File: src/rtl/combat_resolver.sv
`default_nettype none
// ============================================================================
// Module  : combat_resolver
// Purpose : per-tank life FSMs, kill/block scoring and round outcome for
//           NUM_PLAYERS players and NUM_ENEMIES enemies. Optional spawn
//           shield enabled by defining COMBAT_SHIELD_EN.
// Revision: 1.0 - initial release
// ============================================================================
module combat_resolver #(
  parameter int NUM_PLAYERS   = 2,
  parameter int NUM_ENEMIES   = 4,
  parameter int LIVES_W       = 4,
  parameter int SCORE_W       = 11,
  parameter int REVIVE_CYCLES = 1000000,
  parameter int SHIELD_CYCLES = 250000,
  parameter int KILL_POINTS   = 10,
  parameter int BLOCK_POINTS  = 1
) (
  input  logic                               clk_i,
  input  logic                               reset_ni,
  input  logic                               round_start_i,
  input  logic                               score_clear_i,
  input  logic [NUM_PLAYERS*LIVES_W-1:0]     player_lives_i,
  input  logic [NUM_ENEMIES*LIVES_W-1:0]     enemy_lives_i,
  input  logic [NUM_PLAYERS-1:0]             player_box_i,
  input  logic [NUM_PLAYERS-1:0]             player_bullet_i,
  input  logic [NUM_ENEMIES-1:0]             enemy_box_i,
  input  logic [NUM_ENEMIES-1:0]             enemy_bullet_i,
  input  logic                               hard_block_i,
  input  logic                               destroyable_block_i,
  input  logic                               eagle_block_i,
  output logic [NUM_PLAYERS-1:0]             player_bullet_explode_o,
  output logic [NUM_ENEMIES-1:0]             enemy_bullet_explode_o,
  output logic                               bullet_collide_wall_o,
  output logic                               bullet_collide_eagle_o,
  output logic [NUM_PLAYERS-1:0]             player_die_o,
  output logic [NUM_ENEMIES-1:0]             enemy_die_o,
  output logic [NUM_PLAYERS-1:0]             player_revive_o,
  output logic [NUM_ENEMIES-1:0]             enemy_revive_o,
  output logic [NUM_PLAYERS-1:0]             player_alive_o,
  output logic [NUM_ENEMIES-1:0]             enemy_alive_o,
  output logic [NUM_PLAYERS*LIVES_W-1:0]     player_lives_left_o,
  output logic [$clog2(NUM_ENEMIES+1)-1:0]   enemies_active_o,
  output logic [NUM_PLAYERS*SCORE_W-1:0]     player_score_o,
  output logic                               game_over_o,
  output logic                               victory_o
);

  localparam int NUM_T = NUM_PLAYERS + NUM_ENEMIES;
  localparam int ACT_W = $clog2(NUM_ENEMIES + 1);
`ifdef COMBAT_SHIELD_EN
  localparam int CNT_MAX = (REVIVE_CYCLES > SHIELD_CYCLES) ? REVIVE_CYCLES : SHIELD_CYCLES;
`else
  localparam int CNT_MAX = REVIVE_CYCLES;
`endif
  localparam int CNT_W = $clog2(CNT_MAX);
  localparam logic [SCORE_W-1:0] SCORE_MAX = '1;

  typedef enum logic [2:0] {
    ST_IDLE   = 3'd0,
    ST_LIVING = 3'd1,
    ST_HIT    = 3'd2,
    ST_WAIT   = 3'd3,
    ST_SHIELD = 3'd4,
    ST_OUT    = 3'd5
  } state_t;

  if (REVIVE_CYCLES < 2 || SHIELD_CYCLES < 1) begin : g_param_check
    $error("combat_resolver: REVIVE_CYCLES must be >= 2 and SHIELD_CYCLES >= 1");
  end

  logic w_any_pbox, w_any_ebox, w_any_pbul, w_any_ebul, w_any_bul;

  assign w_any_pbox = |player_box_i;
  assign w_any_ebox = |enemy_box_i;
  assign w_any_pbul = |player_bullet_i;
  assign w_any_ebul = |enemy_bullet_i;
  assign w_any_bul  = w_any_pbul | w_any_ebul;

  assign player_bullet_explode_o = player_bullet_i &
      {NUM_PLAYERS{hard_block_i | w_any_pbox | w_any_ebox | w_any_ebul}};
  assign enemy_bullet_explode_o  = enemy_bullet_i &
      {NUM_ENEMIES{hard_block_i | w_any_pbox | w_any_ebox | w_any_pbul}};
  assign bullet_collide_wall_o   = destroyable_block_i & w_any_bul;
  assign bullet_collide_eagle_o  = eagle_block_i & w_any_bul;

  // Tanks 0..NUM_PLAYERS-1 are players, the rest enemies.
  logic [NUM_T-1:0]         w_hit, w_alive, w_die, w_revive, w_out_d;
  logic [NUM_ENEMIES-1:0]   w_kill, w_active_d;
  logic [NUM_T*LIVES_W-1:0] w_lives_init;

  assign w_lives_init = {enemy_lives_i, player_lives_i};
  assign w_hit = {enemy_box_i & {NUM_ENEMIES{w_any_pbul}},
                  player_box_i & {NUM_PLAYERS{w_any_ebul}}};

  genvar t;
  for (t = 0; t < NUM_T; t++) begin : g_tank
    state_t             state_q, state_d;
    logic [LIVES_W-1:0] lives_q, lives_d, lives_init;
    logic [CNT_W-1:0]   cnt_q, cnt_d;
    logic               die_q, die_d, revive_q, revive_d;

    assign lives_init = w_lives_init[t*LIVES_W +: LIVES_W];

    always_comb begin
      state_d  = state_q;
      lives_d  = lives_q;
      cnt_d    = cnt_q;
      die_d    = 1'b0;
      revive_d = 1'b0;
      if (round_start_i) begin
        lives_d = lives_init;
        cnt_d   = '0;
        state_d = (lives_init != '0) ? ST_LIVING : ST_OUT;
      end else begin
        case (state_q)
          ST_LIVING: begin
            if (w_hit[t]) begin
              state_d = ST_HIT;
              die_d   = 1'b1;
            end
          end
          ST_HIT: begin
            lives_d = lives_q - LIVES_W'(1);
            cnt_d   = '0;
            state_d = (lives_q > LIVES_W'(1)) ? ST_WAIT : ST_OUT;
          end
          ST_WAIT: begin
            if (cnt_q == CNT_W'(REVIVE_CYCLES - 1)) begin
              cnt_d    = '0;
              revive_d = 1'b1;
`ifdef COMBAT_SHIELD_EN
              state_d  = ST_SHIELD;
`else
              state_d  = ST_LIVING;
`endif
            end else begin
              cnt_d = cnt_q + CNT_W'(1);
            end
          end
`ifdef COMBAT_SHIELD_EN
          ST_SHIELD: begin
            if (cnt_q == CNT_W'(SHIELD_CYCLES - 1)) begin
              cnt_d   = '0;
              state_d = ST_LIVING;
            end else begin
              cnt_d = cnt_q + CNT_W'(1);
            end
          end
`endif
          default: ;
        endcase
      end
    end

    always_ff @(posedge clk_i or negedge reset_ni) begin
      if (!reset_ni) begin
        state_q  <= ST_IDLE;
        lives_q  <= '0;
        cnt_q    <= '0;
        die_q    <= 1'b0;
        revive_q <= 1'b0;
      end else begin
        state_q  <= state_d;
        lives_q  <= lives_d;
        cnt_q    <= cnt_d;
        die_q    <= die_d;
        revive_q <= revive_d;
      end
    end

    assign w_alive[t]  = (state_q == ST_LIVING) || (state_q == ST_SHIELD);
    assign w_die[t]    = die_q;
    assign w_revive[t] = revive_q;
    assign w_out_d[t]  = (state_d == ST_OUT);

    if (t >= NUM_PLAYERS) begin : g_enemy
      // An enemy LIVING->HIT transition is exactly one kill event.
      assign w_kill[t-NUM_PLAYERS]     = die_d;
      assign w_active_d[t-NUM_PLAYERS] = (state_d != ST_IDLE) && (state_d != ST_OUT);
    end else begin : g_player
      assign player_lives_left_o[t*LIVES_W +: LIVES_W] = lives_q;
    end
  end

  assign player_alive_o  = w_alive[NUM_PLAYERS-1:0];
  assign enemy_alive_o   = w_alive[NUM_T-1:NUM_PLAYERS];
  assign player_die_o    = w_die[NUM_PLAYERS-1:0];
  assign enemy_die_o     = w_die[NUM_T-1:NUM_PLAYERS];
  assign player_revive_o = w_revive[NUM_PLAYERS-1:0];
  assign enemy_revive_o  = w_revive[NUM_T-1:NUM_PLAYERS];

  genvar p;
  for (p = 0; p < NUM_PLAYERS; p++) begin : g_score
    logic [SCORE_W-1:0] score_q, score_d;
    logic               blk_q, w_blk, w_rise;
    logic [31:0]        w_kills, w_sum;

    assign w_blk  = player_bullet_i[p] & destroyable_block_i;
    assign w_rise = w_blk & ~blk_q;

    always_comb begin
      w_kills = '0;
      for (int e = 0; e < NUM_ENEMIES; e++) begin
        w_kills = w_kills + 32'(w_kill[e]);
      end
      w_sum = 32'(score_q)
            + (player_bullet_i[p] ? w_kills * 32'(KILL_POINTS) : 32'd0)
            + (w_rise ? 32'(BLOCK_POINTS) : 32'd0);
      if (score_clear_i) begin
        score_d = '0;
      end else if (w_sum > 32'(SCORE_MAX)) begin
        score_d = SCORE_MAX;
      end else begin
        score_d = w_sum[SCORE_W-1:0];
      end
    end

    always_ff @(posedge clk_i or negedge reset_ni) begin
      if (!reset_ni) begin
        score_q <= '0;
        blk_q   <= 1'b0;
      end else begin
        score_q <= score_d;
        blk_q   <= w_blk;
      end
    end

    assign player_score_o[p*SCORE_W +: SCORE_W] = score_q;
  end

  logic             game_over_q, game_over_d, victory_q, victory_d;
  logic [ACT_W-1:0] active_q, active_d;

  // Outcome flags and the active count follow next-state so they line up
  // with the tank states in the same cycle.
  always_comb begin
    active_d = '0;
    for (int e = 0; e < NUM_ENEMIES; e++) begin
      active_d = active_d + ACT_W'(w_active_d[e]);
    end
    game_over_d = (game_over_q & ~round_start_i)
                | (&w_out_d[NUM_PLAYERS-1:0])
                | (bullet_collide_eagle_o & ~round_start_i);
    victory_d   = (victory_q & ~round_start_i)
                | ((&w_out_d[NUM_T-1:NUM_PLAYERS]) & ~game_over_d);
  end

  always_ff @(posedge clk_i or negedge reset_ni) begin
    if (!reset_ni) begin
      game_over_q <= 1'b0;
      victory_q   <= 1'b0;
      active_q    <= '0;
    end else begin
      game_over_q <= game_over_d;
      victory_q   <= victory_d;
      active_q    <= active_d;
    end
  end

  assign game_over_o      = game_over_q;
  assign victory_o        = victory_q;
  assign enemies_active_o = active_q;

endmodule
`default_nettype wire

File: config.mk
export PLATFORM = ihp-sg13g2
export DESIGN_NAME = combat_resolver
export DESIGN_NICKNAME = d
export VERILOG_FILES = /design/src/rtl/combat_resolver.sv
export SDC_FILE = /design/constraint.sdc
export NUM_CORES = 1
export LEC_CHECK = 0
export BUFFER_PORTS_ARGS = -buffer_cell sg13g2_buf_2
export CORE_AREA = 17 17 214 217
export CTS_BUF_LIST = sg13g2_buf_2 sg13g2_buf_4 sg13g2_buf_8
export DETAILED_ROUTE_END_ITERATION = 6
export DIE_AREA = 0 0 231 234
export PLACE_DENSITY = 0.77
export SLEW_MARGIN = 5
export SYNTH_ARGS = -nofsm -noshare
export SYNTH_HDL_FRONTEND = slang
export SYNTH_SLANG_ARGS = --single-unit
File: constraint.sdc
create_clock -name clk_i -period 6 [get_ports clk_i]
set_input_delay 0.3 -clock clk_i [delete_from_list [all_inputs] [get_ports clk_i]]
set_output_delay 0.3 -clock clk_i [all_outputs]
set_load 0.005 [all_outputs]
File: ihp-sg13g2_excerpts/config.mk
# Excerpt of ihp-sg13g2/config.mk
# The design's config.mk overrides what is set with ?=.
export DONT_USE_CELLS += \
sg13g2_lgcp_1 \
sg13g2_sighold \
sg13g2_slgcp_1 \
sg13g2_dfrbp_2
export IO_PLACER_V ?= Metal2
export IO_PLACER_H ?= Metal3
export MIN_ROUTING_LAYER    ?= Metal2
export MAX_ROUTING_LAYER    ?= Metal5
File: ihp-sg13g2_excerpts/tech.lef
# Excerpt of ihp-sg13g2/lef/sg13g2_tech.lef
LAYER Metal1
  TYPE ROUTING ;
  DIRECTION HORIZONTAL ;
  PITCH 0.42 ;
  WIDTH 0.16 ;
END Metal1
LAYER Metal2
  TYPE ROUTING ;
  DIRECTION VERTICAL ;
  PITCH 0.48 ;
  WIDTH 0.20 ;
END Metal2
LAYER Metal3
  TYPE ROUTING ;
  DIRECTION HORIZONTAL ;
  PITCH 0.42 ;
  WIDTH 0.20 ;
END Metal3
LAYER Metal4
  TYPE ROUTING ;
  DIRECTION VERTICAL ;
  PITCH 0.48 ;
  WIDTH 0.20 ;
END Metal4
LAYER Metal5
  TYPE ROUTING ;
  DIRECTION HORIZONTAL ;
  PITCH 0.42 ;
  WIDTH 0.20 ;
END Metal5
# Excerpt of ihp-sg13g2/lef/sg13g2_stdcell.lef
SITE CoreSite
  CLASS CORE ;
  SIZE 0.48 BY 3.78 ;
END CoreSite
File: ihp-sg13g2_excerpts/setRC.tcl
# Excerpt of ihp-sg13g2/setRC.tcl
# kohm/um and pF/um, for estimates until the routed wires are extracted.
set_layer_rc -layer Metal2 -resistance 2.53519E-03 -capacitance 1.69121E-04
set_layer_rc -layer Metal3 -resistance 1.54329E-03 -capacitance 1.82832E-04
set_layer_rc -layer Metal4 -resistance 6.31424E-04 -capacitance 1.66454E-04
set_layer_rc -layer Metal5 -resistance 6.84051E-04 -capacitance 8.57431E-05
set_wire_rc -signal -resistance 2.07259E-03 -capacitance 1.73072E-04
set_wire_rc -clock -resistance 2.48603E-03 -capacitance 1.44812E-04
File: ihp-sg13g2_excerpts/cells.lib
/* Excerpt of the cell library that the flow read, with its values unchanged. Cells: for some kinds
   of gate, the type with the most total area after synthesis of run 1. Some cells of the worst
   setup path after layout of run 1 are included. Delay tables are given for some arcs of that path,
   cut to the rows and columns near its slews and loads. Other cells, attributes and tables are
   omitted. */
/* ihp-sg13g2/lib/sg13g2_stdcell_typ_1p20V_25C.lib */
library (sg13g2_stdcell_typ_1p20V_25C) {
  delay_model : table_lookup;
  capacitive_load_unit (1,pf);
  leakage_power_unit : "1pW";
  time_unit : "1ns";
  voltage_unit : "1V";
  nom_temperature : 25;
  nom_voltage : 1.2;
  operating_conditions (sg13g2_stdcell_typ_1p20V_25C) {
    process : 1;
    temperature : 25;
    voltage : 1.2;
  }
  lu_table_template (TIMING_DELAY_7x7ds1) {
    variable_1 : input_net_transition;
    variable_2 : total_output_net_capacitance;
  }
  cell (sg13g2_a21oi_2) {
    area : 14.5152;
    pin (Y) {
      direction : "output";
      function : "!((A1*A2)+B1)";
      timing () {
        related_pin : "A1";
        timing_sense : negative_unate;
        timing_type : combinational;
        cell_fall (TIMING_DELAY_7x7ds1) {
          index_1 ("0.0966, 0.174");
          index_2 ("0.001, 0.0468");
          values ( \
            "0.0637239, 0.17566", \
            "0.0806653, 0.212489" \
          );
        }
      }
    }
    pin (A1) {
      direction : "input";
      capacitance : 0.00581304;
    }
    pin (A2) {
      direction : "input";
      capacitance : 0.00608028;
    }
    pin (B1) {
      direction : "input";
      capacitance : 0.00564011;
    }
  }
  cell (sg13g2_and2_1) {
    area : 9.072;
    pin (X) {
      direction : "output";
      function : "(A*B)";
      timing () {
        related_pin : "B";
        timing_sense : positive_unate;
        timing_type : combinational;
        cell_fall (TIMING_DELAY_7x7ds1) {
          index_1 ("0.0186, 0.0966, 0.174");
          index_2 ("0.001, 0.0234, 0.039");
          values ( \
            "0.0614448, 0.117965, 0.153018", \
            "0.0973659, 0.155017, 0.190214", \
            "0.120862, 0.179861, 0.215178" \
          );
        }
      }
    }
    pin (A) {
      direction : "input";
      capacitance : 0.00254256;
    }
    pin (B) {
      direction : "input";
      capacitance : 0.00253612;
    }
  }
  cell (sg13g2_dfrbpq_1) {
    area : 48.9888;
    cell_leakage_power : 510.516;
    pin (Q) {
      direction : "output";
      function : "IQ";
      timing () {
        related_pin : "CLK";
        timing_sense : non_unate;
        timing_type : rising_edge;
        cell_rise (TIMING_DELAY_7x7ds1) {
          index_1 ("0.0186, 0.0966");
          index_2 ("0.0234, 0.039");
          values ( \
            "0.221556, 0.264872", \
            "0.259702, 0.303134" \
          );
        }
      }
    }
    pin (CLK) {
      direction : "input";
      capacitance : 0.00276968;
    }
    pin (D) {
      direction : "input";
      capacitance : 0.00141962;
    }
    pin (RESET_B) {
      direction : "input";
      capacitance : 0.00508666;
    }
    ff (IQ,IQN) {
      clear : "RESET_B'";
      clocked_on : "CLK";
      next_state : "D";
    }
  }
  cell (sg13g2_nand2_1) {
    area : 7.2576;
    cell_leakage_power : 81.2456;
    pin (Y) {
      direction : "output";
      function : "!(A*B)";
    }
    pin (A) {
      direction : "input";
      capacitance : 0.00288593;
    }
    pin (B) {
      direction : "input";
      capacitance : 0.00297812;
    }
  }
  cell (sg13g2_nand4_1) {
    area : 10.8864;
    pin (Y) {
      direction : "output";
      function : "!(A*B*C*D)";
      timing () {
        related_pin : "C";
        timing_sense : negative_unate;
        timing_type : combinational;
        cell_fall (TIMING_DELAY_7x7ds1) {
          index_1 ("0.0966, 0.174");
          index_2 ("0.039, 0.0648");
          values ( \
            "0.410026, 0.612881", \
            "0.436788, 0.639716" \
          );
        }
      }
    }
    pin (A) {
      direction : "input";
      capacitance : 0.00287103;
    }
    pin (B) {
      direction : "input";
      capacitance : 0.00301034;
    }
    pin (C) {
      direction : "input";
      capacitance : 0.00302907;
    }
    pin (D) {
      direction : "input";
      capacitance : 0.00299934;
    }
  }
  cell (sg13g2_nor2b_2) {
    area : 12.7008;
    pin (Y) {
      direction : "output";
      function : "!(A+!B_N)";
      timing () {
        related_pin : "B_N";
        timing_sense : positive_unate;
        timing_type : combinational;
        cell_rise (TIMING_DELAY_7x7ds1) {
          index_1 ("0.0966, 0.174");
          index_2 ("0.001, 0.0468");
          values ( \
            "0.116584, 0.252127", \
            "0.14183, 0.278166" \
          );
        }
      }
    }
    pin (A) {
      direction : "input";
      capacitance : 0.00567165;
    }
    pin (B_N) {
      direction : "input";
      capacitance : 0.00268047;
    }
  }
  cell (sg13g2_o21ai_1) {
    area : 9.072;
    cell_leakage_power : 126.64;
    pin (Y) {
      direction : "output";
      function : "!((A1+A2)*B1)";
      timing () {
        related_pin : "A2";
        timing_sense : negative_unate;
        timing_type : combinational;
        cell_rise (TIMING_DELAY_7x7ds1) {
          index_1 ("0.0186, 0.0966, 0.174");
          index_2 ("0.001, 0.0234, 0.039");
          values ( \
            "0.0584838, 0.216364, 0.323736", \
            "0.0878974, 0.251992, 0.359716", \
            "0.108542, 0.286795, 0.394957" \
          );
        }
      }
    }
    pin (A1) {
      direction : "input";
      capacitance : 0.00337155;
    }
    pin (A2) {
      direction : "input";
      capacitance : 0.0033406;
    }
    pin (B1) {
      direction : "input";
      capacitance : 0.00320963;
    }
  }
}
---- After elaboration in Yosys (flattened, before gate mapping) ----
Index checks and enable logic that the tools add are counted.
Widths: inputs -> output; s select.
cells by class
  equality and inequality tests ........... 40
  multiplexer cells ....................... 110
  reduce and logical (&&, ||, !) cells .... 38
  multiply operators ...................... 1
  bitwise operators ....................... 26
  $add $sub $neg .......................... 22
  order comparisons ....................... 8
operators with widths
  kind                   number
  $mux 20                12
  $pmux 20 s2            6
  $add 20x1->20 const B  6
  $eq 20x20->1 const B   6
  $mux 3                 30
  $pmux 3 s3             6
  $mux 4                 12
  $mux 11                4
  $mux 1                 38
  $eq 3x2->1 const B     12
  $eq 3x3->1 const B     12
  $add 11x32->32         1
  $add 32x1->32          1
  $gt 32x11->1 const B   1
  $mux 32                1
  $reduce_bool 3->1      10
  $gt 4x1->1 const B     6
  $reduce_bool 4->1      6
  $sub 4x1->4 const B    6
  $eq 3x1->1 const B     6
  $add 12x1->13          1
  $gt 13x11->1 const B   1
  $add 11x8->12          1
  $ne 3x3->1 const B     4
  other kinds (18)       56
storage, ports and cells
  input port bits ......................... 43
  word-level logic and storage cells ...... 282
  output and inout bits ................... 61
  bits in registers ....................... 203

---- Longest topological paths before layout ----
Gate-level depths: netlist of run 1.
  depth after elaboration ................. 15
  gate-level depth with buffers ........... 16
  gate-level depth less buffers ........... 11

---- Worst setup path before layout of run 1 ----
No wires, ideal clock.
  kind .................................... input to register
  start ................................... input port enemy_box_i[1]
  end ..................................... register g_score[1].score_q[5]
  stages on the path ...................... 15
  buffers on the path ..................... 4
  arrival ................................. 1.942 ns
  slack ................................... 3.931 ns
  data required time ...................... 5.873 ns
  library setup time ...................... 0.127 ns
  cell sequence ........................... nor2b_2 nand3b_1 buf_4 nor3_1 a22oi_1 a21o_1 a221oi_1 or3_2 buf_1 a21oi_2 o21ai_1 buf_4 nand4_1 buf_4 a21oi_2
on the way
  word-level cells in the longest chain between the ends .. 14
RTL lines
  element                          line  RTL
  start, declared                  27    input logic [NUM_ENEMIES-1:0] enemy_box_i,
  $and 4x4->4 (*)                  93    assign w_hit = {enemy_box_i & {NUM_ENEMIES{w_any_pbul}},
  $mux 1 (*)                       118   if (w_hit[t]) begin
  $mux 1 (*)                       116   case (state_q)
  $mux 1 (*)                       111   if (round_start_i) begin
  $add 1x1->2 (*)                  205   w_kills = w_kills + 32'(w_kill[e]);
  $add 2x1->3 (*)                  205
  $add 3x1->4 (*)                  205
  $mul 4x3->7 (*)                  208   + (player_bullet_i[p] ? w_kills * 32'(KILL_POINTS) : 32'd0)
  $mux 8 (*)                       208
  $add 11x8->12 (*)                208
  $add 12x1->13 (*)                209   + (w_rise ? 32'(BLOCK_POINTS) : 32'd0);
  $gt 13x11->1                     212   end else if (w_sum > 32'(SCORE_MAX)) begin
  $mux 11 (*)                      212
  $mux 11 (*)                      210   if (score_clear_i) begin
  named net g_score[1].score_d[5]  195   logic [SCORE_W-1:0] score_q, score_d;
  end signal, assigned             224   score_q <= score_d;
  end, declared                    195
The timed path passes the listed nets; every way through them passes the cells marked *.
A chain may end at the register's enable or synchronous reset.

---- Worst setup path in the final report of run 1 ----
  start ................................... register g_tank[4].state_q[0]
  end ..................................... register g_score[1].score_q[5]
on the way
  word-level cells in the longest chain between the ends .. 12
RTL lines
  element                          line  RTL
  start, declared                  98    state_t state_q, state_d;
  start signal, assigned           164   state_q <= state_d;
  $eq 3x1->1 (*)                   116
  $mux 1 (*)                       116
  $mux 1 (*)                       111
  $add 2x1->3 (*)                  205
  $add 3x1->4 (*)                  205
  $mul 4x3->7 (*)                  208
  $mux 8 (*)                       208
  $add 11x8->12 (*)                208
  $add 12x1->13 (*)                209
  $gt 13x11->1                     212
  $mux 11 (*)                      212
  $mux 11 (*)                      210
  named net g_score[1].score_d[5]  195
Marked as above.

---- The excerpt's cells in the synthesized netlist of run 1 ----
instances and area
  cell type                      number  total area (um^2)
  dfrbpq_1                       203     9,944.7
  o21ai_1                        183     1,660.2
  nand2_1                        146     1,059.6
  and2_1                         52      471.7
  nand4_1                        30      326.6
  a21oi_2                        9       130.6
  nor2b_2                        5       63.5
  types not in the excerpt (31)  749     7,282.5
  total                          1,377   20,939.5

---- Cell delays on the worst setup path of the routed design of run 1 ----
Extracted parasitics: loads include the wires, and delays are computed at the effective capacitance, not at the whole load.
start of the path
  kind .................................... register to register
  clock arrival at the launching flip-flop .. 0.2635 ns
arc by arc
  cell type  pins      transitions   input wire delay (ns)  slew at the input (ns)  load capacitance (pF)  arc delay (ns)  output arrival (ns)
  dfrbpq_1   CLK to Q  rise to rise  0.0000                 0.0313                  0.0372                 0.2658          0.5293
  nor2b_2    B_N to Y  rise to rise  0.0001                 0.1558                  0.0309                 0.2242          0.7536
  nand4_1    D to Y    rise to fall  0.0010                 0.1469                  0.0098                 0.1930          0.9476
  a21o_1     A2 to X   fall to fall  0.0001                 0.1455                  0.0130                 0.1807          1.1284
  and2_1     B to X    fall to fall  0.0001                 0.0573                  0.0062                 0.0926          1.2211
  nor4_2     C to Y    fall to rise  0.0000                 0.0309                  0.0250                 0.2390          1.4601
  o21ai_1    B1 to Y   rise to fall  0.0005                 0.2608                  0.0086                 0.1234          1.5840
  o21ai_1    A2 to Y   fall to rise  0.0001                 0.0975                  0.0141                 0.1842          1.7682
  a21oi_2    A1 to Y   rise to fall  0.0001                 0.1729                  0.0042                 0.0896          1.8579
  o21ai_1    A2 to Y   fall to rise  0.0000                 0.0582                  0.0102                 0.1395          1.9975
  nand4_1    C to Y    rise to fall  0.0002                 0.1343                  0.0441                 0.4628          2.4605
  a21oi_2    A2 to Y   fall to rise  0.0004                 0.4973                  0.0036                 0.1398          2.6008
at the end point
  arrival ................................. 2.6008 ns
  data required time ...................... 6.1322 ns
  slack ................................... 3.5314 ns

==> results.md, run 1 <==
* Total gr overflow at 0
* Fillers at 2092
* Diodes inserted at 0
* Inserted Clock Buffers at 31
* P_leak at 1130 nW
* Core ar. at 38600 um2
* Starting density of the core at 54.3%
* Tap cells at 0
* Hold WC Path Type: in2reg
* Die area at 54100 um2
* Area contributors post-synth: dfrbpq_1 47%, o21ai_1 7.9%, nand2_1 5.1%, nor2_1 4.5%, xnor2_1 4.5%
* Post-synthesis mux area share at 0.260%
* Dpl cells at 1430
* Worst-path clk slew at 0.03 ns
* Post-synth top area share at 47.5%
* Max-fanout violation count at 0
* Peak Freq at 405 MHz
* GR Util All Layers at 8.73%
* Largest net degree at the start of global routing at 9
* Max-cap viol count at 0
* First drt pass iteration count at 4
* Worst Path Arrival at 2.60 ns
* Cell mode on critical path: o21ai_1
* Final nets at 1506
* Die height at 234 um
* Req. time, crit path at 6.13 ns
* VDD IR max at 0.00183 V
* Max stage delay on crit path at 0.46 ns
* Post-Layout Cell Count at 1464
* Routability cong. at 0.528
* XOR/XNOR Fraction of Synth Area at 6.52%
* Resized cells post-CTS at 0
* Power after layout at 2.99 mW
* Yosys top cell by area: dfrbpq_1
* Post-Syn Instances at 1377
* DRT Wirelength at 36.3 mm
* Area growth from synthesis to layout at 5.63%
* Sequence of cells on the critical path: nor2b_2 -> nand4_1 -> a21o_1 -> and2_1 -> nor4_2 -> o21ai_1 -> o21ai_1 -> a21oi_2 -> o21ai_1 -> nand4_1 -> a21oi_2
* Rel. slew slack at 80.2%
* Wire per inst at 24.8 um
* RSZ-0062 raised after global routing: false
* Setup bufs post-CTS at 0
* Layout cell share with drive strength beyond 1 at 10.8%
* Seq/Total Area, Yosys at 47.5%
* H-tree lvl count at 2
* Final number of max-transition violations at 0
* 1st-iter DRT viols at 492
* Synthesized area at 20900 um2
* Detailed-placement wirelength estimate at 28.2 mm
* Largest family of logic cells by synthesized area: simple AND/OR/NAND/NOR gates
* Hold-fix buffers, CTS at 0
* Clock tree sinks at 203
* Number of port buffers at 103
* Synth unique cells at 38
* Vias per inst at 6.38
* Worst-skew pair later-pin latency at 0.27 ns
* CP endpoint kind: flop
* Final Hold Vio Count at 0
* Synth Register Bits at 203
* Most used DFF post-synth: dfrbpq_1
* Count leader, synth: dfrbpq_1
* Critical Path Start Type: flop
* Yosys warnings at 1
* First-pass GRT wire length at 58.5 mm
* Final count of negative-setup-slack endpoints at 0
* Site row count at 52
* Worst-margin pin slew at 0.497 ns
* Tmin final at 2.47 ns
* Synth cell count leaders: 203 x dfrbpq_1, 183 x o21ai_1, 146 x nand2_1
* Vias at 9339
* Post-synthesis compound-gate area fraction at 13.6%
* TritonCTS clock tree: done
* CP max-delay cell: nand4_1
* Final TNS setup at 0 ns
* PD cells at 135 nW/um2
* Max Root-Sink Buffers at 3
* Run status: finished clean
* Simple-gate portion of the synthesized area at 25.6%
* Max FO, Critical Path at 8
* Crit path buffers/inverters at 0
* Die width at 231 um
* Mapped Nets at 1420
* WS Path Type: reg2reg
* Top Family by Delay on Critical Path: simple AND/OR/NAND/NOR gates
* Setup Skew at 0.00650 ns
* Number of remaining DRC errors at 0
* Vias in the first global route at 9436
* Root buffer cell: buf_8
* Tcrit/Tclk final at 41.1%
* Antenna viol nets, final at 0
* Syn Area/Cell at 15.2 um2
* Antenna violations before repair at 0
* Ports at 104
worst register-to-register path, stage delays in order (launching register included):
cell	delay [ns]
dfrbpq_1	0.27
nor2b_2	0.22
nand4_1	0.19
a21o_1	0.18
and2_1	0.09
nor4_2	0.24
o21ai_1	0.12
o21ai_1	0.18
a21oi_2	0.09
o21ai_1	0.14
nand4_1	0.46
a21oi_2	0.14
routing by layer:
metal	part of all wire [%]	track usage, %	vias to the layer above	routed length (um)
Metal1	-	-	4986	-
Metal5	0	0	-	0
Metal4	1.9	0.0894	0	690
Metal2	55	22.7	4223	20100
Metal3	43	13.2	130	15500
power breakdown:
part,switching [mW],internal [mW]
logic,0.191,0.128
registers,0.0381,1.90
clock network,0.328,0.406
metrics by stage:
step	hold WS (ns)	utilization, %	area, um2	setup slack [ns]
floorplan	0.265	-	20900	3.93
global placement	0.279	55.3	21300	3.50
detailed placement	0.289	55.3	21300	3.40
CTS	0.178	57.3	22100	3.56
global route	0.177	57.3	22100	3.32
finish	0.201	57.3	22100	3.53
final timing paths:
check                                      from                    end  slack (ns)  depth (start not counted)
max reg2reg                g_tank[4].state_q[0]  g_score[1].score_q[5]        3.53                         11
min reg2reg                  g_tank[3].cnt_q[1]     g_tank[3].cnt_q[1]        0.30                          1
max                        g_tank[4].state_q[0]  g_score[1].score_q[5]        3.53                         11
min in group asynchronous              reset_ni    g_tank[2].cnt_q[18]        0.24                          1
max in group asynchronous              reset_ni       g_score[0].blk_q        4.48                          6
min                               score_clear_i  g_score[0].score_q[8]        0.20                          2
layout make-up:
type / count / area, um2 / area share, %
Clock buffer: 33 / 778 / 3.52
Clock inverter: 1 / 10.9 / 0.0492
Inverter: 53 / 290 / 1.31
Multi-Input combinational cell: 997 / 9620 / 43.5
Sequential cell: 203 / 9940 / 45.0
Timing Repair Buffer: 177 / 1470 / 6.65
flip-flops by register name (all words and copies together), names as in the netlist:
register / cells
g_tank.cnt_q: 120
g_tank.lives_q: 24
g_score.score_q: 22
g_tank.state_q: 18
g_tank.die_q: 6
g_tank.revive_q: 6
enemies_active_o: 3
g_score.blk_q: 2
game_over_o: 1
victory_o: 1
logic make-up (layout without fill, tap and decap cells):
kind of cell	Yosys count	in the layout
AND/OR/NAND/NOR	608	608
XOR/XNOR	94	94
AO/OA/AOI/OAI	292	292
flip-flops	203	203
buffers and inverters	177	264
multiplexers	3	3
cell usage in the layout (no fill, tap or decap), types with 4 or more instances in the layout:
cell type    n
dfrbpq_1   203
o21ai_1    183
nand2_1    146
nor2_1     130
buf_2      103
buf_1       74
xnor2_1     65
a21oi_1     58
and2_1      52
inv_1       52
nand3_1     50
nor3_1      39
nor2b_1     36
buf_8       33
nand4_1     30
xor2_1      29
nand2b_1    29
nor4_1      26
a21o_1      19
and3_1      16
a22oi_1     14
or2_1       11
and4_1      10
nand3b_1    10
a21oi_2      9
a221oi_1     9
or3_1        8
nor2b_2      5
or4_1        4
No activity file was read; power rests on OpenSTA's default activity.
==> run 2, diff against run 1 <==
==> constraint.sdc (replaced) <==
create_clock -name clk_i -period 2.3 [get_ports clk_i]
set_input_delay 0.115 -clock clk_i [delete_from_list [all_inputs] [get_ports clk_i]]
set_output_delay 0.115 -clock clk_i [all_outputs]
set_load 0.005 [all_outputs]
==> run 2 against run 1 <==
Power grew to 2.6 times the previous value. Count of clock-buffer cells in the layout did not move. Combinational power grew to 2.7 times the previous value. First-iteration DRC count grew 14%. Worst hold slack lost 0.18 ns. Highest routed layer unchanged. Flip-flop and latch count is the same. Global-route usage barely moved. Non-clock buffer count grew 29. Clock power rose to 2.6 times the previous value. Utilization is 0.78 points higher.
==> results.md, run 2 (synthesis results as in run 1) <==
* WS Path Type: reg2reg
* RSZ-0062 raised after global routing: true
* Worst-path clk slew at 0.03 ns
* Inserted Clock Buffers at 31
* Final number of max-transition violations at 0
* First drt pass iteration count at 5
* Number of remaining DRC errors at 0
* Run status: finished clean
* Antenna viol nets, final at 0
* H-tree lvl count at 2
* R2r worst-path depth at 13
* Max stage delay on crit path at 0.26 ns
* Routability cong. at 0.532
* Rel. slew slack at 85.7%
* First-pass GRT wire length at 58.4 mm
* Max FFs per register at 120
* Die height at 234 um
* Final Util at 58.1%
* Core ar. at 38600 um2
* Max-cap viol count at 0
* Tap cells at 0
* Fillers at 2084
* Peak Freq at 463 MHz
* Antenna violations before repair at 0
* Worst-margin pin slew at 0.358 ns
* Final nets at 1535
* Total gr overflow at 0
* 1st-iter DRT viols at 559
* Worst Setup EP: g_score[1].score_q[6]
* Sequence of cells on the critical path: inv_2 -> or3_2 -> xnor2_1 -> xnor2_1 -> o21ai_1 -> a221oi_1 -> o21ai_1 -> a21oi_2 -> o21ai_1 -> buf_2 -> buf_1 -> and3_1 -> nor3_1
* GR Util All Layers at 8.74%
* Critical Path Start Type: flop
* Setup Skew at 0.0106 ns
* Number of port buffers at 103
* Tmin final at 2.16 ns
* Final count of negative-setup-slack endpoints at 0
* PD cells at 349 nW/um2
* Layout cell share with drive strength beyond 1 at 11.1%
* Clock tree sinks at 203
* Tcrit/Tclk final at 93.9%
* CP max-delay cell: dfrbpq_1
* Max-fanout violation count at 0
* Wire per inst at 24.5 um
* Top Registers: g_tank.cnt_q: 120 flops, g_tank.lives_q: 24 flops, g_score.score_q: 22 flops
* Ports at 104
* Most flops, register: g_tank.cnt_q
* Worst reg2reg setup slack at 0.14 ns
* Cell mode on critical path: o21ai_1
* DRT Wirelength at 36.5 mm
* Vias per inst at 6.37
* Largest net degree at the start of global routing at 9
* Worst Hold Path Cells at 3
* R2r startpoint: g_tank[2].state_q[0]
* Worst Path Arrival at 2.31 ns
* Diodes inserted at 0
* CP Launch Point: g_tank[2].state_q[0]
* TritonCTS clock tree: done
* Most frequent cells in the layout: 203 x dfrbpq_1, 183 x o21ai_1, 146 x nand2_1
* Power after layout at 7.83 mW
* Vias in the first global route at 9366
* Final Hold Vio Count at 0
* VDD IR max at 0.00506 V
* Die area at 54100 um2
* Reg2reg end: g_score[1].score_q[6]
* Vias at 9516
* Detailed-placement wirelength estimate at 28.5 mm
* Root buffer cell: buf_8
* Die width at 231 um
* Site row count at 52
* Worst-skew pair later-pin latency at 0.27 ns
* P_leak at 1120 nW
* Most common cell after layout, fill and taps aside: dfrbpq_1
* CP endpoint kind: flop
* Max Root-Sink Buffers at 3
* Max FO, Critical Path at 7
* Req. time, crit path at 2.45 ns
* Area growth from synthesis to layout at 7.06%
* Hold WC Path Type: in2reg
* Starting density of the core at 54.3%
-- run 2: cell count changes in the layout (fill, tap and decap cells not counted) --
| cell | before | now |
|---|---|---|
| buf_2 | 103 | 106 |
| dlygate4sd3_1 | 0 | 5 |
| or3_2 | 1 | 2 |
| or3_1 | 8 | 7 |
| buf_4 | 0 | 2 |
| nand2b_1 | 29 | 28 |
| nand2b_2 | 1 | 2 |
| buf_8 | 33 | 34 |
| buf_1 | 74 | 92 |
-- run 2: per-stage QoR --
stage          setup WS, ns  cell area, um2  hold slack [ns]  instances  setup TNS, ns
5_1_grt             -0.0507           22400          0.00386       1493         -0.123
3_3_place_gp          0.211           21500            0.268       1445              0
2_1_floorplan         0.299           20900            0.212       1377              0
4_1_cts              0.0945           22300          0.00145       1480              0
3_5_place_dp          0.109           21500            0.270       1445              0
6_report              0.140           22400           0.0249       1493              0
-- run 2: power breakdown --
group | switching (mW) | internal, mW
logic | 0.516 | 0.357
registers | 0.0937 | 4.96
clock network | 0.846 | 1.06
total | 1.46 | 6.37
-- run 2: how the worst min path moves through the flow --
stage                      startpoint                endpoint  slack, ns
finish              player_lives_i[0]    g_tank[0].lives_q[0]       0.02
global route        enemy_lives_i[10]    g_tank[4].lives_q[2]      0.004
CTS                 player_lives_i[0]    g_tank[0].lives_q[0]      0.001
detailed placement      score_clear_i  g_score[0].score_q[10]       0.27
global placement        score_clear_i  g_score[0].score_q[10]       0.27
floorplan                    reset_ni     enemies_active_o[0]       0.21
-- run 2: timing repair --
action / 4_1_cts / 5_1_grt
setup buffers: 0 / 9
hold buffers: 1 / 4
hold endpoints to repair: 3 / 4
gates resized for setup: 0 / 3
endpoints found under the setup margin: 0 / 21
-- run 2: per-layer routing --
metal | GRT usage (%) | vias to the layer above | wire length [um]
Metal1 | - | 5036 | -
Metal2 | 22.5 | 4278 | 19700
Metal3 | 13.5 | 202 | 15600
Metal4 | 0.00813 | 0 | 1220
Metal5 | 0 | - | 0
-- run 2: cell type report --
type | count | area [um2] | share of cell area, %
Clock inverter | 1 | 10.9 | 0.0486
Timing Repair Buffer | 206 | 1760 | 7.87
Multi-Input combinational cell | 997 | 9630 | 43.0
Clock buffer | 33 | 778 | 3.47
Sequential cell | 203 | 9940 | 44.4
Inverter | 53 | 290 | 1.29
-- run 2: critical path, delay by kind of cell (launching register included) --
| family | cells | cell delay, ns |
|---|---|---|
| buf+inv | 3 | 0.32 |
| xor+xnor | 2 | 0.33 |
| compound gates | 5 | 0.73 |
| flops | 1 | 0.26 |
| simple gates | 3 | 0.41 |
==> run 3, diff against run 2 <==
--- a/config.mk
+++ b/config.mk
@@ -6,11 +6,11 @@
 export NUM_CORES = 1
 export LEC_CHECK = 0
 export BUFFER_PORTS_ARGS = -buffer_cell sg13g2_buf_2
-export CORE_AREA = 17 17 214 217
+export CORE_AREA = 17 17 204 207
 export CTS_BUF_LIST = sg13g2_buf_2 sg13g2_buf_4 sg13g2_buf_8
 export DETAILED_ROUTE_END_ITERATION = 6
-export DIE_AREA = 0 0 231 234
-export PLACE_DENSITY = 0.77
+export DIE_AREA = 0 0 221 224
+export PLACE_DENSITY = 0.84
 export SLEW_MARGIN = 5
 export SYNTH_ARGS = -nofsm -noshare
 export SYNTH_HDL_FRONTEND = slang
==> constraint.sdc (replaced) <==
create_clock -name clk_i -period 2.3 [get_ports clk_i]
set_input_delay 0.23 -clock clk_i [delete_from_list [all_inputs] [get_ports clk_i]]
set_output_delay 0.23 -clock clk_i [all_outputs]
set_load 0.005 [all_outputs]
==> run 3 against run 2 <==
First-iteration DRC count rose by 5.0%. Flip-flop and latch count did not move. Maximum frequency rose by 1.3%. Routed wire length barely moved. Power rose by 0.22%. Critical path depth fell by 1. Clock skew fell by 0.0021 ns. Register-to-register slack improved by 0.03 ns. Sequential power barely moved.
==> results.md, run 3 (synthesis results as in run 1) <==
* Final nets at 1533
* Final Hold Vio Count at 0
* Hold path startpoint: enemy_lives_i[2]
* WS Path Type: reg2reg
* Starting density of the core at 60.5%
* First drt pass iteration count at 4
* Final count of negative-setup-slack endpoints at 0
* Setup Skew at 0.00853 ns
* CP max-delay cell: or3_2
* R2r startpoint: g_tank[2].state_q[2]
* Worst reg2reg setup slack at 0.17 ns
* Die height at 224 um
* Ports at 104
* Top Registers: g_tank.cnt_q: 120 flops, g_tank.lives_q: 24 flops, g_score.score_q: 22 flops
* Tmin final at 2.13 ns
* First-pass GRT wire length at 58.1 mm
* Number of port buffers at 103
* Antenna violations before repair at 0
* Wl on Metal2 at 19.6 mm
* Largest net degree at the start of global routing at 9
* Final number of max-transition violations at 0
* Most frequent cells in the layout: 202 x dfrbpq_1, 183 x o21ai_1, 146 x nand2_1
* Final Cell Area at 22400 um2
* Run status: finished clean
* Worst-margin pin slew at 0.358 ns
* H-tree lvl count at 2
* 1st-iter DRT viols at 587
* Most flops, register: g_tank.cnt_q
* Core ar. at 34600 um2
* Routability cong. at 0.543
* Vias in the first global route at 9193
* Max FO, Critical Path at 8
* Antenna viol nets, final at 0
* Max-fanout violation count at 0
* Sequence of cells on the critical path: nand2b_1 -> or3_2 -> xnor2_1 -> nand2b_2 -> a21oi_2 -> a221oi_1 -> o21ai_1 -> a21oi_2 -> o21ai_1 -> buf_2 -> nand3_1 -> mux2_1
* Inserted Clock Buffers at 31
* DRT Wirelength at 36.5 mm
* Tcrit/Tclk final at 92.7%
* Die width at 221 um
* Max-cap viol count at 0
* Reg2reg end: g_score[1].score_q[9]
* Max Root-Sink Buffers at 3
* Root buffer cell: buf_8
* Worst Path Arrival at 2.28 ns
* Top Family by Delay on Critical Path: compound AO/OA/AOI/OAI gates
* Peak Freq at 469 MHz
* Critical Path Start Type: flop
* Combinational share of power at 11.0%
* Final Util at 64.7%
* Layout cell share with drive strength beyond 1 at 11.9%
* Register share of total power at 64.5%
* Tap cells at 0
* Worst-path clk slew at 0.04 ns
* Worst Hold Path Cells at 3
* Hold-fix buffers, CTS at 0
* Die area at 49500 um2
* Number of remaining DRC errors at 0
* Max FFs per register at 120
* Worst Hold End: g_tank[2].lives_q[2]
* Clock tree sinks at 203
* Total gr overflow at 0
* Hold WC Path Type: in2reg
* Rel. slew slack at 85.7%
* Internal power at 6.37 mW
* Most common cell after layout, fill and taps aside: dfrbpq_1
* Vias at 9603
* TritonCTS clock tree: done
* Req. time, crit path at 2.45 ns
* CP endpoint kind: flop
* DP Area at 21500 um2
* Crit path buffers/inverters at 1
* Vias per inst at 6.44
* Detailed-placement wirelength estimate at 28.5 mm
* Worst-skew pair later-pin latency at 0.27 ns
* GR Util All Layers at 9.53%
* Metal4 WL at 1.67 mm
* Wire per inst at 24.5 um
* PD cells at 351 nW/um2
* Diodes inserted at 0
* Fillers at 1705
* Switching power at 1.47 mW
* Area growth from synthesis to layout at 6.85%
* Site row count at 49
* Clk pwr share at 24.5%
* Metal3 routed WL at 15.3 mm
* P_leak at 881 nW
* R2r worst-path depth at 12
* Max stage delay on crit path at 0.23 ns
* VDD IR max at 0.00693 V
* Sw frac at 18.8%
## run 3: timing repair
action,4_1_cts,5_1_grt
setup buffers,0,8
gates resized for setup,0,5
hold endpoints to repair,0,0
setup endpoints to repair,0,20
## run 3: layout make-up
type / instances / area, um2 / area share, %
repair buffers: 204 / 1720 / 7.67
clock buffers: 33 / 778 / 3.48
multi-input cells: 997 / 9630 / 43.0
inverters: 53 / 290 / 1.30
flip-flops and latches: 203 / 9950 / 44.5
clock inverters: 1 / 10.9 / 0.0487
## run 3: metal layers
metal	share of wire [%]	global-route usage (%)	up-vias
Metal1	-	-	5023
Metal2	54	24.6	4288
Metal4	4.6	0.216	0
Metal5	0	0	-
Metal3	42	14.3	292
## run 3: worst reg2reg max path, stage by stage, from the launching register on
cell,delay [ns]
dfrbpq_1,0.21
nand2b_1,0.13
or3_2,0.23
xnor2_1,0.17
nand2b_2,0.18
a21oi_2,0.12
a221oi_1,0.13
o21ai_1,0.19
a21oi_2,0.10
o21ai_1,0.14
buf_2,0.16
nand3_1,0.11
mux2_1,0.15
## run 3: power by group through the flow
stage | logic, mW | clock network [mW] | registers [mW]
floorplan | 0.588 | 0 | 5.06
global placement | 0.819 | 0 | 5.10
detailed placement | 0.838 | 0 | 5.11
CTS | 0.846 | 1.95 | 5.06
global route | 0.952 | 2.08 | 5.07
finish | 0.865 | 1.92 | 5.06
## run 3: how the worst max path moves through the flow
stage                         startpoint                     to  slack [ns]  cells after the start
floorplan           g_tank[4].state_q[0]  g_score[1].score_q[5]        0.30                     15
global placement          enemy_box_i[1]  g_score[1].score_q[9]        0.11                     13
detailed placement        enemy_box_i[2]  g_score[0].score_q[2]        0.04                     13
CTS                 g_tank[2].state_q[0]  g_score[1].score_q[9]        0.11                     12
global route        g_tank[2].state_q[2]  g_score[1].score_q[9]       -0.01                     12
finish              g_tank[2].state_q[2]  g_score[1].score_q[9]        0.17                     12
## run 3: per-stage QoR
stage	TNS, ns	total power, mW	setup WS (ns)	instances	hold WS [ns]
CTS	0	7.85	0.109	1483	0.111
finish	0	7.85	0.168	1491	0.132
detailed placement	0	5.95	0.0398	1449	0.284
global placement	0	5.92	0.106	1449	0.279
global route	-0.0132	8.10	-0.0132	1491	0.104
floorplan	0	5.65	0.299	1377	0.265
